File: config.mk
export PLATFORM = asap7
export DESIGN_NAME = midi_parser_flat
export DESIGN_NICKNAME = d
export VERILOG_FILES = /design/src/rtl/midi_parser_pkg.sv /design/src/rtl/midi_parser_if.sv /design/src/rtl/midi_parser_event_reg.sv /design/src/rtl/midi_parser.sv /design/src/flat_wrapper.sv
export SDC_FILE = /design/constraint.sdc
export NUM_CORES = 1
export LEC_CHECK = 0
export BUFFER_PORTS_ARGS = -buffer_cell BUFx2_ASAP7_75t_R
export CAP_MARGIN = 0
export CORE_UTILIZATION = 51
export CORNER = WC
export DETAILED_ROUTE_END_ITERATION = 10
export PLACE_DENSITY = 0.77
export SKIP_CTS_REPAIR_TIMING = 1
export SYNTH_ARGS = -nofsm -noshare
export SYNTH_HDL_FRONTEND = slang
export SYNTH_SLANG_ARGS = --single-unit
File: constraint.sdc
# times in ps, capacitances in fF
create_clock -name clk_i -period 460 [get_ports clk_i]
set_clock_uncertainty 20 [all_clocks]
set_input_delay 0 -clock clk_i [delete_from_list [all_inputs] [get_ports clk_i]]
set_output_delay 0 -clock clk_i [all_outputs]
set_load 1 [all_outputs]
File: src/rtl/midi_parser_pkg.sv
// midi_parser_pkg: shared constants, types and helpers for the MIDI byte parser.
//   - status nibbles 8..E, system byte constants F0/F7/F8/FF
//   - event type codes 0..6 and the parser state encoding
//   - midi_event_t: one complete channel-voice event as presented to the consumer
package midi_parser_pkg;

    typedef enum logic [1:0] {
        StIdle,
        StWaitD1,
        StWaitD2,
        StSysex
    } state_e;

    localparam logic [3:0] NibNoteOff   = 4'h8;
    localparam logic [3:0] NibNoteOn    = 4'h9;
    localparam logic [3:0] NibPolyAt    = 4'hA;
    localparam logic [3:0] NibCc        = 4'hB;
    localparam logic [3:0] NibProgram   = 4'hC;
    localparam logic [3:0] NibChanAt    = 4'hD;
    localparam logic [3:0] NibPitchBend = 4'hE;
    localparam logic [3:0] NibSystem    = 4'hF;

    localparam logic [7:0] ByteSysexStart = 8'hF0;
    localparam logic [7:0] ByteSysexEnd   = 8'hF7;
    localparam logic [7:0] ByteRtFirst    = 8'hF8;
    localparam logic [7:0] ByteSysReset   = 8'hFF;

    typedef enum logic [2:0] {
        EvNoteOff   = 3'd0,
        EvNoteOn    = 3'd1,
        EvPolyAt    = 3'd2,
        EvCc        = 3'd3,
        EvProgram   = 3'd4,
        EvChanAt    = 3'd5,
        EvPitchBend = 3'd6
    } ev_type_e;

    typedef struct packed {
        logic [2:0] ev_type;
        logic [3:0] ch;
        logic [6:0] d1;
        logic [6:0] d2;
    } midi_event_t;

    // Program change and channel aftertouch carry one data byte, the rest two.
    function automatic logic two_data(input logic [3:0] nib);
        return !(nib == NibProgram || nib == NibChanAt);
    endfunction

    // Note-on with velocity 0 is reported as note-off.
    function automatic ev_type_e ev_type_of(input logic [3:0] nib, input logic [6:0] d2);
        case (nib)
            NibNoteOff:   return EvNoteOff;
            NibNoteOn:    return (d2 == 7'd0) ? EvNoteOff : EvNoteOn;
            NibPolyAt:    return EvPolyAt;
            NibCc:        return EvCc;
            NibProgram:   return EvProgram;
            NibChanAt:    return EvChanAt;
            NibPitchBend: return EvPitchBend;
            default:      return EvNoteOff;
        endcase
    endfunction

endpackage

File: src/rtl/midi_parser_if.sv
// midi_parser_if: event valid/ready channel from the parser to the voice/control logic.
//   ev_valid, ev_type[2:0], ev_ch[3:0], ev_d1[6:0], ev_d2[6:0] : producer -> consumer
//   ev_ready                                                  : consumer -> producer
interface midi_parser_if;
    logic       ev_valid;
    logic       ev_ready;
    logic [2:0] ev_type;
    logic [3:0] ev_ch;
    logic [6:0] ev_d1;
    logic [6:0] ev_d2;

    modport master (output ev_valid, ev_type, ev_ch, ev_d1, ev_d2, input ev_ready);
    modport slave  (input ev_valid, ev_type, ev_ch, ev_d1, ev_d2, output ev_ready);
endinterface

File: src/rtl/midi_parser_event_reg.sv
// midi_parser_event_reg: output holding register for parsed events.
//   clk_i, rst_ni : clock, asynchronous active-low reset
//   ce_i          : clock enable qualifying every update
//   load_i, ev_i  : a filtered completion and its contents
//   ev_if         : valid/ready event channel (master side)
//   ovf_o         : sticky, set when a completion arrives while an event is stuck
module midi_parser_event_reg
    import midi_parser_pkg::*;
(
    input  logic          clk_i,
    input  logic          rst_ni,
    input  logic          ce_i,
    input  logic          load_i,
    input  midi_event_t   ev_i,
    midi_parser_if.master ev_if,
    output logic          ovf_o
);

    logic        valid_q, valid_d;
    logic        ovf_q, ovf_d;
    midi_event_t ev_q, ev_d;

    always_comb begin
        valid_d = valid_q;
        ovf_d   = ovf_q;
        ev_d    = ev_q;
        if (ce_i) begin
            if (valid_q && !ev_if.ev_ready) begin
                // Pending event is kept; a new one is lost.
                if (load_i) begin
                    ovf_d = 1'b1;
                end
            end else if (load_i) begin
                valid_d = 1'b1;
                ev_d    = ev_i;
            end else begin
                valid_d = 1'b0;
            end
        end
    end

    always_ff @(posedge clk_i or negedge rst_ni) begin
        if (!rst_ni) begin
            valid_q <= 1'b0;
            ovf_q   <= 1'b0;
            ev_q    <= '0;
        end else begin
            valid_q <= valid_d;
            ovf_q   <= ovf_d;
            ev_q    <= ev_d;
        end
    end

    assign ev_if.ev_valid = valid_q;
    assign ev_if.ev_type  = ev_q.ev_type;
    assign ev_if.ev_ch    = ev_q.ch;
    assign ev_if.ev_d1    = ev_q.d1;
    assign ev_if.ev_d2    = ev_q.d2;
    assign ovf_o          = ovf_q;

endmodule

File: src/rtl/midi_parser.sv
// midi_parser: MIDI byte-stream parser with running status, SysEx/real-time discard
// and channel filter, presenting channel-voice messages as single events.
//   clk_i, rst_ni     : clock, asynchronous active-low reset
//   ce_i              : clock enable qualifying every update
//   dv_i, di_i[7:0]   : byte strobe and byte from the UART receiver
//   ch_ld_i, ch_in_i  : load a new filter channel
//   omni_i            : accept every channel
//   ev_if             : valid/ready event channel (master side)
//   ovf_o             : sticky event-dropped flag
module midi_parser
    import midi_parser_pkg::*;
#(
    parameter logic [3:0] DefCh = 4'd0
) (
    input  logic          clk_i,
    input  logic          rst_ni,
    input  logic          ce_i,
    input  logic          dv_i,
    input  logic [7:0]    di_i,
    input  logic          ch_ld_i,
    input  logic [3:0]    ch_in_i,
    input  logic          omni_i,
    midi_parser_if.master ev_if,
    output logic          ovf_o
);

    state_e      state_q, state_d;
    logic [7:0]  rs_q, rs_d;
    logic        rsv_q, rsv_d;
    logic [6:0]  d1_q, d1_d;
    logic [3:0]  ch_q, ch_d;
    logic        cpl;
    logic [6:0]  cpl_d1, cpl_d2;
    logic        load;
    midi_event_t ev_new;

    always_comb begin
        state_d = state_q;
        rs_d    = rs_q;
        rsv_d   = rsv_q;
        d1_d    = d1_q;
        ch_d    = ch_q;
        cpl     = 1'b0;
        cpl_d1  = di_i[6:0];
        cpl_d2  = 7'd0;
        if (ce_i && ch_ld_i) begin
            ch_d = ch_in_i;
        end
        if (ce_i && dv_i) begin
            if (!di_i[7]) begin
                if (rsv_q) begin
                    case (state_q)
                        StWaitD1: begin
                            d1_d = di_i[6:0];
                            if (two_data(rs_q[7:4])) begin
                                state_d = StWaitD2;
                            end else begin
                                cpl = 1'b1;
                            end
                        end
                        StWaitD2: begin
                            cpl     = 1'b1;
                            cpl_d1  = d1_q;
                            cpl_d2  = di_i[6:0];
                            state_d = StWaitD1;
                        end
                        default: ;
                    endcase
                end
            end else if (di_i[7:4] != NibSystem) begin
                // Channel status restarts the message and becomes running status.
                rs_d    = di_i;
                rsv_d   = 1'b1;
                state_d = StWaitD1;
            end else if (di_i == ByteSysexStart) begin
                rsv_d   = 1'b0;
                state_d = StSysex;
            end else if (di_i >= ByteRtFirst && di_i != ByteSysReset) begin
                // Real-time bytes pass through the message untouched.
            end else begin
                // F1..F7 (F7 also ends SysEx) and FF.
                rsv_d   = 1'b0;
                state_d = StIdle;
            end
        end
    end

    // Filter uses the channel register as it stood before any load this cycle.
    assign load   = cpl && (omni_i || rs_q[3:0] == ch_q);
    assign ev_new = '{ev_type: ev_type_of(rs_q[7:4], cpl_d2), ch: rs_q[3:0],
                      d1: cpl_d1, d2: cpl_d2};

    always_ff @(posedge clk_i or negedge rst_ni) begin
        if (!rst_ni) begin
            state_q <= StIdle;
            rs_q    <= 8'h00;
            rsv_q   <= 1'b0;
            d1_q    <= 7'd0;
            ch_q    <= DefCh;
        end else begin
            state_q <= state_d;
            rs_q    <= rs_d;
            rsv_q   <= rsv_d;
            d1_q    <= d1_d;
            ch_q    <= ch_d;
        end
    end

    midi_parser_event_reg u_event_reg (
        .clk_i  (clk_i),
        .rst_ni (rst_ni),
        .ce_i   (ce_i),
        .load_i (load),
        .ev_i   (ev_new),
        .ev_if  (ev_if),
        .ovf_o  (ovf_o)
    );

endmodule
File: src/flat_wrapper.sv
// flat-port wrapper written by rule: the top's interface ports become plain ports
module midi_parser_flat import midi_parser_pkg::*;
#(
    parameter logic [3:0] DefCh = 4'd0
)
  (clk_i, rst_ni, ce_i, dv_i, di_i, ch_ld_i, ch_in_i, omni_i, ovf_o, ev_if_ev_valid, ev_if_ev_type, ev_if_ev_ch, ev_if_ev_d1, ev_if_ev_d2, ev_if_ev_ready);
  midi_parser_if ev_if_i ();
  input  logic clk_i;
  input  logic rst_ni;
  input  logic ce_i;
  input  logic dv_i;
  input  logic [7:0] di_i;
  input  logic ch_ld_i;
  input  logic [3:0] ch_in_i;
  input  logic omni_i;
  output logic ovf_o;
  output wire logic [$bits(ev_if_i.ev_valid)-1:0] ev_if_ev_valid;
  output wire logic [$bits(ev_if_i.ev_type)-1:0] ev_if_ev_type;
  output wire logic [$bits(ev_if_i.ev_ch)-1:0] ev_if_ev_ch;
  output wire logic [$bits(ev_if_i.ev_d1)-1:0] ev_if_ev_d1;
  output wire logic [$bits(ev_if_i.ev_d2)-1:0] ev_if_ev_d2;
  input wire logic [$bits(ev_if_i.ev_ready)-1:0] ev_if_ev_ready;
  assign ev_if_ev_valid = ev_if_i.ev_valid;
  assign ev_if_ev_type = ev_if_i.ev_type;
  assign ev_if_ev_ch = ev_if_i.ev_ch;
  assign ev_if_ev_d1 = ev_if_i.ev_d1;
  assign ev_if_ev_d2 = ev_if_i.ev_d2;
  assign ev_if_i.ev_ready = ev_if_ev_ready;
  midi_parser #(.DefCh(DefCh)) u_core (.clk_i(clk_i), .rst_ni(rst_ni), .ce_i(ce_i), .dv_i(dv_i), .di_i(di_i), .ch_ld_i(ch_ld_i), .ch_in_i(ch_in_i), .omni_i(omni_i), .ev_if(ev_if_i), .ovf_o(ovf_o));
endmodule
==> key figures, run 1 <==
Outcome
  • Status: finished clean

STA
  • Final-report max-slew violation count: 0
  • Final worst path period need: 453 ps
  • Max Clk Rate: 2210 MHz
  • Fin crit share: 98.5%
  • Final-report setup violation count: 0
  • Setup TNS after final layout: 0 ps
  • Final worst setup slack: 6.69 ps
  • RSZ-0062 raised after global routing: yes
  • Slew HR: 36.8%
  • Final hold violations: 0
  • Actual transition at the worst max-transition pin: 202 ps

Setup path
  • Worst path max stage delay: 116 ps
  • Count of buffer and inverter cells on the critical path: 0
  • Crit path DAT: 485 ps
  • Worst setup SP type: register
  • Setup slack of the worst register-to-register path: 7 ps
  • CP Capture Type: register
  • Slowest stage cell on the critical path: DFFASRHQNx1_ASAP7_75t_R
  • Largest delay share family, worst path: simple AND/OR/NAND/NOR gates
  • Crit path kind: register to register
  • Critical Path RT: 492 ps
  • Maximum fanout encountered on the critical timing path: 11
  • Ordered list of cells on the worst path: XNOR2x2 -> AND4x1 -> OA21x2 -> NAND2x1 -> OAI21x1

Floorplanning
  • I/O pins: 42
  • Row count: 29
  • Die span in y: 10.2 um
  • Initial cell density of the core: 53.8%
  • Placeable core region: 63.4 um^2
  • Overall die area: 104 um^2
  • X dimension of the die: 10.2 um

Finish
  • Fraction of final layout cells sized beyond drive strength 1: 41.0%
  • Area grow syn2layout: 34.8%
  • Final #Nets: 411
  • Final standard cell count with taps included and fillers excluded: 451
  • Fill cell count: 347
  • Combined area of the multi-input logic cells: 13.8 um^2
  • Ant. Diodes: 0
  • Storage cell area: 17.1 um^2

Clock tree
  • Register clock-pin slew on the reported worst setup and hold paths: 74 ps
  • Clock root buffer: BUFx2_ASAP7_75t_R
  • Maximum buffer depth of the clock tree: 2
  • Number of CTS-inserted buffers: 5
  • H-tree Lvls: 2
  • Number of clock sinks: 45
  • CTS tree: done
  • Worst-Skew Late Latency: 89 ps

GRT
  • Pin count of the biggest net entering global routing: 41
  • GRT Total Usage: 7.29%
  • Via count of the first global-routing pass: 2163
  • Total overflow reported by the global router: 0
  • Global-route wire length before repair: 958 um

Power and ir drop
  • Sequential group share of total power: 47.3%
  • Power per cell area: 6920 mW/mm^2
  • Logic pwr share: 39.2%
  • Lkg Pwr: 419 nW
  • IR drop worst, VDD: 0.00184 V
  • Switching share of power: 33.5%
  • Net switching component of the power: 107 uW
  • Clock power frac: 13.5%
  • Internal Pwr Total: 211 uW

Detailed routing
  • M2 Routed Length: 242 um
  • Per-cell via count in the routed design: 6.05
  • Drt first-iter violations: 76
  • Wire length on M3: 352 um
  • Final wirelength: 702 um
  • Number of detailed-routing iterations run before antenna repair: 2
  • Post-route antenna net violation count: 0
  • Total number of vias: 2730
  • DR WL M4: 86 um
  • # DRC: 0
  • Average wire per standard cell: 1.56 um

Synthesis
  • Fraction of the yosys area taken by sequential cells: 50.0%
  • Synthesized area per cell: 0.145 um^2
  • Distinct cell type count of the synthesized netlist: 26
  • Yosys warning total: 1
  • Mapped Area: 34.1 um^2
  • Yosys reg bits: 45
  • Synthesized instance count: 235

Min path
  • Worst hold path class: input pin to register

Run
  • Number of max-cap violations: 0

Place
  • RD Place Congestion: 0.535
  • Count of input and output buffers: 41
  • Count of placed standard cells including taps: 369
  • Pre-CTS setup slack: 8.10 ps
  • Detailed-placement wirelength estimate: 462 um
## power groups by stage
stage                     logic [mW]  registers (mW)  clock network (mW)
after floorplan               0.0856           0.151                   0
after global routing           0.132           0.152              0.0457
after global placement         0.107           0.153                   0
final                          0.125           0.151              0.0429
after CTS                      0.109           0.151              0.0429
after detailed placement       0.108           0.154                   0
## layout make-up
cell class / count / area share, %
sequential: 45 / 37.1
multi-input combinational: 134 / 30.0
timing repair buffer: 125 / 20.2
tie: 45 / 4.28
tap: 58 / 3.68
inverter: 36 / 3.42
clock buffer: 5 / 0.793
clock inverter: 3 / 0.571
## registers in the layout, summed over array words and instances, names as in the netlist
signal,flops
u_core.d1_q,7
u_core.ch_q,4
u_core.u_event_reg.ev_if.ev_type,3
u_core.u_event_reg.ev_if.ev_ch,4
u_core.rsv_q,1
u_core.u_event_reg.ovf_o,1
u_core.u_event_reg.ev_if.ev_d1,7
u_core.state_q,2
u_core.u_event_reg.ev_if.ev_valid,1
u_core.u_event_reg.ev_if.ev_d2,7
u_core.rs_q,8
## cells in the mapped netlist
cell type / n / area [um^2]
OR4x1_ASAP7_75t_R: 2 / 0.204
OAI21x1_ASAP7_75t_R: 6 / 0.700
XNOR2x2_ASAP7_75t_R: 4 / 0.642
NOR2x1_ASAP7_75t_R: 7 / 0.612
BUFx6f_ASAP7_75t_R: 2 / 0.292
AND2x2_ASAP7_75t_R: 1 / 0.0875
AND5x1_ASAP7_75t_R: 7 / 0.816
TIEHIx1_ASAP7_75t_R: 1 / 0.0437
OR3x1_ASAP7_75t_R: 4 / 0.350
AO32x1_ASAP7_75t_R: 12 / 1.40
AO21x1_ASAP7_75t_R: 14 / 1.22
AND3x1_ASAP7_75t_R: 12 / 1.05
NAND2x2_ASAP7_75t_R: 2 / 0.292
OR5x1_ASAP7_75t_R: 2 / 0.233
NAND3x1_ASAP7_75t_R: 1 / 0.160
BUFx2_ASAP7_75t_R: 10 / 0.729
OA211x2_ASAP7_75t_R: 1 / 0.117
OR2x2_ASAP7_75t_R: 1 / 0.0875
AND4x1_ASAP7_75t_R: 4 / 0.408
NAND2x1_ASAP7_75t_R: 22 / 1.92
DFFASRHQNx1_ASAP7_75t_R: 45 / 17.1
INVx1_ASAP7_75t_R: 36 / 1.57
AOI211x1_ASAP7_75t_R: 1 / 0.175
AOI21x1_ASAP7_75t_R: 11 / 1.28
OA21x2_ASAP7_75t_R: 19 / 1.94
BUFx3_ASAP7_75t_R: 8 / 0.700
## cells by family after synthesis
logic type / synth area share (%)
AOI/OAI and AO/OA: 20.1
xor gates and xnor gates: 1.88
buffers and inverters: 9.66
DFF: 50.0
other: 0.128
and+or+nand+nor: 18.3
## layout by cell type (no fill, tap or decap), types with 2 or more instances in the layout
master	count
AND3x1_ASAP7_75t_R	12
AND4x1_ASAP7_75t_R	4
AND5x1_ASAP7_75t_R	7
AO21x1_ASAP7_75t_R	14
AO32x1_ASAP7_75t_R	12
AOI21x1_ASAP7_75t_R	11
BUFx2_ASAP7_75t_R	127
BUFx6f_ASAP7_75t_R	2
DFFASRHQNx1_ASAP7_75t_R	45
INVx1_ASAP7_75t_R	36
NAND2x1_ASAP7_75t_R	23
NAND2x2_ASAP7_75t_R	2
NOR2x1_ASAP7_75t_R	7
OA21x2_ASAP7_75t_R	19
OAI21x1_ASAP7_75t_R	6
OR3x1_ASAP7_75t_R	4
OR4x1_ASAP7_75t_R	2
OR5x1_ASAP7_75t_R	2
TIEHIx1_ASAP7_75t_R	45
XNOR2x2_ASAP7_75t_R	4
## through the flow
stage | hold slack, ps | area (um^2) | util, % | total power, mW
final | 5.79 | 46.0 | 72.5 | 0.318
after global routing | 2.13 | 46.0 | 72.5 | 0.330
after CTS | -87.2 | 40.5 | 63.9 | 0.302
after detailed placement | 20.0 | 39.9 | 62.9 | 0.262
after global placement | 18.9 | 39.9 | 62.9 | 0.260
after floorplan | -48.2 | 36.0 | - | 0.236
## final timing paths
path | from | endpoint | cells after the start
min reg2reg | u_core.u_event_reg.ev_if.ev_d1[6]$_DFFE_PN0P_ | u_core.u_event_reg.ev_if.ev_d1[6]$_DFFE_PN0P_ | 1
min | di_i[1] | u_core.u_event_reg.ev_if.ev_d2[1]$_DFFE_PN0P_ | 5
max reg2reg | u_core.ch_q[0]$_DFFE_PN0P_ | u_core.u_event_reg.ev_if.ev_type[1]$_DFFE_PN0P_ | 5
max in group asynchronous | rst_ni | u_core.d1_q[1]$_DFFE_PN0P_ | 8
max | u_core.ch_q[0]$_DFFE_PN0P_ | u_core.u_event_reg.ev_if.ev_type[1]$_DFFE_PN0P_ | 5
min in group asynchronous | rst_ni | u_core.u_event_reg.ev_if.ev_d2[2]$_DFFE_PN0P_ | 7
## metal layers
metal	share of wire, %	global-route usage (%)
M2	34	17.1
M3	50	13.5
M4	12	3.06
M5	2.8	2.31
M6	0	0
M7	0	0
## worst min-delay path, stage by stage
cell                delay (ps)
BUFx2_ASAP7_75t_R           23
BUFx2_ASAP7_75t_R           27
BUFx2_ASAP7_75t_R           31
BUFx2_ASAP7_75t_R           36
AO32x1_ASAP7_75t_R          36
No activity file was read; power rests on OpenSTA's default activity.
==> run 2, diff against run 1 <==
Settings changed: MAX_ROUTING_LAYER set to M5.
==> key figures, run 2 (synthesis gave the netlist of run 1 again) <==
Detailed routing
  • Drt first-iter violations: 71
  • # DRC: 0
  • Post-route antenna net violation count: 0
  • Average wire per standard cell: 1.58 um
  • Number of detailed-routing iterations run before antenna repair: 4
  • Total number of vias: 2660
  • Wire length on M3: 366 um
  • DR WL M4: 77 um
  • Topmost layer with routed signal wires: M5
  • Per-cell via count in the routed design: 5.94
  • M2 Routed Length: 243 um
  • Final wirelength: 707 um

Power and ir drop
  • Power per cell area: 6990 mW/mm^2
  • Lkg Pwr: 419 nW
  • Power Total: 320 uW
  • IR drop worst, VDD: 0.00204 V

Place
  • Count of input and output buffers: 41
  • Count of placed standard cells including taps: 369
  • RD Place Congestion: 0.568
  • Pre-CTS setup slack: 9.27 ps
  • Detailed-placement wirelength estimate: 464 um
  • Post-DP Area: 39.9 um^2

Floorplanning
  • Overall die area: 104 um^2
  • Initial cell density of the core: 53.8%
  • Die span in y: 10.2 um
  • I/O pins: 42
  • Placeable core region: 63.4 um^2
  • Row count: 29
  • X dimension of the die: 10.2 um

Setup path
  • Critical Path RT: 490 ps
  • Worst setup SP type: register
  • Crit path DAT: 481 ps
  • Crit path kind: register to register
  • CP Capture Type: register
  • Maximum fanout encountered on the critical timing path: 11

Finish
  • Most frequent standard cell in the layout excluding fill and tap cells: BUFx2_ASAP7_75t_R
  • Fraction of final layout cells sized beyond drive strength 1: 40.5%
  • Storage cell area: 17.1 um^2
  • Ant. Diodes: 0
  • Final standard cell count with taps included and fillers excluded: 448
  • Number of flip-flops under the largest register name: 8
  • Final cell utilization of the core: 72.3%
  • Post-Layout Inst Area: 45.9 um^2
  • Final #Nets: 408
  • Area grow syn2layout: 34.5%
  • Combined area of the multi-input logic cells: 13.8 um^2
  • Most frequent cells in the layout: BUFx2_ASAP7_75t_R, DFFASRHQNx1_ASAP7_75t_R, TIEHIx1_ASAP7_75t_R
  • Register with the highest flop count: u_core.rs_q
  • Fill cell count: 342

STA
  • Final hold violations: 0
  • Final-report max-slew violation count: 0
  • RSZ-0062 raised after global routing: yes
  • Final worst path period need: 451 ps
  • Final-report setup violation count: 0
  • Actual transition at the worst max-transition pin: 194 ps
  • Max Clk Rate: 2220 MHz
  • Setup TNS after final layout: 0 ps
  • Worst hold slack: 9.64 ps
  • Fin crit share: 98.0%
  • Final worst setup slack: 9.02 ps
  • Slew HR: 39.5%

GRT
  • Total overflow reported by the global router: 0
  • GRT Total Usage: 9.61%
  • Via count of the first global-routing pass: 2164
  • Global-route wire length before repair: 967 um
  • Pin count of the biggest net entering global routing: 41

Clock tree
  • Number of CTS-inserted buffers: 5
  • Worst-Skew Late Latency: 84 ps
  • Register clock-pin slew on the reported worst setup and hold paths: 65 ps
  • CTS tree: done
  • Maximum buffer depth of the clock tree: 2
  • Number of clock sinks: 45
  • H-tree Lvls: 2
  • Clock root buffer: BUFx2_ASAP7_75t_R

Run
  • Number of max-cap violations: 0

Min path
  • Worst hold path class: input pin to register

Outcome
  • Status: finished clean
run 2: cell count changes in the layout (fill, tap and decap cells not counted):
| cell | change |
|---|---|
| BUFx2_ASAP7_75t_R | -3 |
| BUFx10_ASAP7_75t_R | +1 |
| INVx3_ASAP7_75t_R | +1 |
| INVx4_ASAP7_75t_R | -1 |
| INVx5_ASAP7_75t_R | -1 |
run 2: path summary, 6_finish.rpt:
path                                                       from  cells past startpoint                                               to  slack (ps)
max in group asynchronous                                rst_ni                      7                       u_core.rs_q[4]$_DFFE_PN0P_         339
min in group asynchronous                                rst_ni                      7    u_core.u_event_reg.ev_if.ev_d2[0]$_DFFE_PN0P_          21
max reg2reg                          u_core.ch_q[0]$_DFFE_PN0P_                      5  u_core.u_event_reg.ev_if.ev_type[1]$_DFFE_PN0P_           9
min                                                        ce_i                      6    u_core.u_event_reg.ev_if.ev_valid$_DFFE_PN0P_          10
min reg2reg                u_core.u_event_reg.ovf_o$_DFFE_PN0P_                      1             u_core.u_event_reg.ovf_o$_DFFE_PN0P_          61
max                                  u_core.ch_q[0]$_DFFE_PN0P_                      5  u_core.u_event_reg.ev_if.ev_type[1]$_DFFE_PN0P_           9
run 2: worst max-delay path, cell delays in order, from the launching register on:
cell	delay (ps)
DFFASRHQNx1_ASAP7_75t_R	115
XNOR2x2_ASAP7_75t_R	52
AND4x1_ASAP7_75t_R	54
OA21x2_ASAP7_75t_R	68
NAND2x1_ASAP7_75t_R	71
OAI21x1_ASAP7_75t_R	35
run 2: where the power goes:
part	switching, mW	internal (mW)
registers	0.0210	0.130
clock network	0.0287	0.0175
logic	0.0545	0.0687
total	0.104	0.216
run 2: layout make-up:
type | count | share of cell area, %
sequential | 45 | 37.2
multi-input combinational | 134 | 30.1
timing repair buffer | 122 | 19.7
tie | 45 | 4.29
tap | 58 | 3.69
inverter | 36 | 3.43
clock buffer | 6 | 1.24
clock inverter | 2 | 0.318
run 2: metal layers:
layer / GRT usage (%) / up-vias
M2: 17.4 / 1418
M5: 2.27 / 0
M6: - / 0
M3: 14.1 / 159
M4: 2.54 / 26
M1: - / 1057
M7: - / -
==> run 3, diff against run 2 <==
Settings changed: PLACE_DENSITY 0.77 to 0.86.
==> key figures, run 3 (synthesis gave the netlist of run 1 again) <==
Outcome
  • Status: finished clean

Floorplanning
  • I/O pins: 42
  • X dimension of the die: 10.2 um
  • Placeable core region: 63.4 um^2
  • Overall die area: 104 um^2
  • Die span in y: 10.2 um
  • Initial cell density of the core: 53.8%
  • Row count: 29

STA
  • RSZ-0062 raised after global routing: yes
  • Fin crit share: 98.2%
  • Final-report setup violation count: 0
  • Final worst path period need: 452 ps
  • Max Clk Rate: 2210 MHz
  • Slew HR: 37.4%
  • Final-report max-slew violation count: 0
  • Actual transition at the worst max-transition pin: 200 ps
  • Final hold violations: 0

Clock tree
  • CTS tree: done
  • Number of CTS-inserted buffers: 5
  • Number of clock sinks: 45
  • Worst-Skew Late Latency: 84 ps
  • Clock root buffer: BUFx2_ASAP7_75t_R
  • H-tree Lvls: 2
  • Maximum buffer depth of the clock tree: 2
  • Register clock-pin slew on the reported worst setup and hold paths: 60 ps

Detailed routing
  • Topmost layer with routed signal wires: M5
  • Post-route antenna net violation count: 0
  • Final wirelength: 726 um
  • Wire length on M3: 368 um
  • # DRC: 0
  • Drt first-iter violations: 74
  • M2 Routed Length: 232 um
  • Total number of vias: 2807
  • Average wire per standard cell: 1.63 um
  • Number of detailed-routing iterations run before antenna repair: 2
  • DR WL M4: 104 um
  • Per-cell via count in the routed design: 6.31

Power and ir drop
  • Logic pwr share: 38.6%
  • Switching share of power: 32.8%
  • IR drop worst, VDD: 0.00197 V
  • Lkg Pwr: 413 nW
  • Internal Pwr Total: 215 uW
  • Net switching component of the power: 105 uW
  • Power per cell area: 7030 mW/mm^2
  • Clock power frac: 13.9%
  • Sequential group share of total power: 47.5%
  • Power Total: 321 uW

Setup path
  • CP Capture Type: register
  • Reg-to-reg critical path endpoint: u_core.u_event_reg.ev_if.ev_type[1]$_DFFE_PN0P_
  • CP Capture Point: u_core.u_event_reg.ev_if.ev_type[1]$_DFFE_PN0P_
  • Maximum fanout encountered on the critical timing path: 13
  • CP startpoint: u_core.rs_q[0]$_DFFE_PN0P_
  • Reg-to-reg critical path startpoint: u_core.rs_q[0]$_DFFE_PN0P_
  • Crit path DAT: 480 ps
  • Setup slack of the worst register-to-register path: 8 ps
  • Worst setup SP type: register
  • Critical Path RT: 489 ps
  • Crit path kind: register to register
  • R2r worst-path depth: 5

Finish
  • Area grow syn2layout: 33.6%
  • Ant. Diodes: 0
  • Most frequent cells in the layout: BUFx2_ASAP7_75t_R, DFFASRHQNx1_ASAP7_75t_R, TIEHIx1_ASAP7_75t_R
  • Combined area of the multi-input logic cells: 13.8 um^2
  • Final #Nets: 406
  • Most frequent standard cell in the layout excluding fill and tap cells: BUFx2_ASAP7_75t_R
  • Number of flip-flops under the largest register name: 8
  • Storage cell area: 17.1 um^2
  • Register with the highest flop count: u_core.rs_q
  • Post-Layout Inst Area: 45.6 um^2
  • Fraction of final layout cells sized beyond drive strength 1: 40.1%
  • Fill cell count: 280

Place
  • Detailed-placement wirelength estimate: 466 um
  • RD Place Congestion: 0.537
  • Count of input and output buffers: 41
  • Post-DP Area: 39.7 um^2

GRT
  • Via count of the first global-routing pass: 2195
  • Global-route wire length before repair: 1.01 mm
  • Total overflow reported by the global router: 0
  • GRT Total Usage: 9.93%
  • Pin count of the biggest net entering global routing: 42

Run
  • Number of max-cap violations: 0

Min path
  • Worst hold path class: input pin to async pin
[run 3: cell types whose count changed in the layout (fill, tap and decap cells not counted), sizes merged]
cell	delta
BUF	-2
INV	-1
[run 3: final cells by class]
cell class	count	area share, %
Multi-Input combinational cell	134	30.3
Clock buffer	6	1.25
Sequential cell	45	37.4
Tap cell	58	3.71
Inverter	36	3.46
Clock inverter	1	0.160
Timing Repair Buffer	120	19.4
Tie cell	45	4.32
[run 3: per-layer routing]
metal	GRT usage [%]	vias up
M1	-	1052
M2	17.4	1489
M3	14.7	242
M4	2.74	24
M5	2.64	0
M6	-	0
M7	-	-
[run 3: power by group through the flow]
stage               registers (mW)  clock network, mW  logic (mW)
floorplan                    0.151                  0      0.0856
global placement             0.154                  0       0.105
detailed placement           0.154                  0       0.107
CTS                          0.152             0.0442       0.107
global route                 0.154             0.0467       0.130
finish                       0.152             0.0447       0.124
[run 3: worst max-delay path, cell delays in order, from the launching register on]
cell and delay, ps:
DFFASRHQNx1_ASAP7_75t_R 118, XNOR2x2_ASAP7_75t_R 52, AND4x1_ASAP7_75t_R 53, OA21x2_ASAP7_75t_R 66, NAND2x1_ASAP7_75t_R 70, OAI21x1_ASAP7_75t_R 37
[run 3: how the worst min path moves through the flow]
stage	slack (ps)	endpoint	cells after the start
2_1_floorplan	-48	u_core.ch_q[0]$_DFFE_PN0P_	0
3_3_place_gp	19	u_core.u_event_reg.ev_if.ev_valid$_DFFE_PN0P_	3
3_5_place_dp	21	u_core.ch_q[0]$_DFFE_PN0P_	2
4_1_cts	-81	u_core.ch_q[0]$_DFFE_PN0P_	2
5_1_grt	5	u_core.u_event_reg.ev_if.ev_valid$_DFFE_PN0P_	6
6_report	8	u_core.u_event_reg.ev_if.ev_type[0]$_DFFE_PN0P_	6
[run 3: through the flow]
stage | setup WS [ps] | utilization [%] | hold slack (ps) | instances | TNS, ps
after global routing | -3.69 | 71.8 | 5.29 | 445 | -6.73
after detailed placement | -0.127 | 62.5 | 20.9 | 367 | -0.127
final | 8.49 | 71.8 | 7.81 | 445 | 0
after floorplan | 7.26 | - | -48.2 | 279 | 0
after global placement | 7.43 | 62.5 | 18.9 | 367 | 0
after CTS | -9.33 | 63.5 | -81.0 | 374 | -56.0
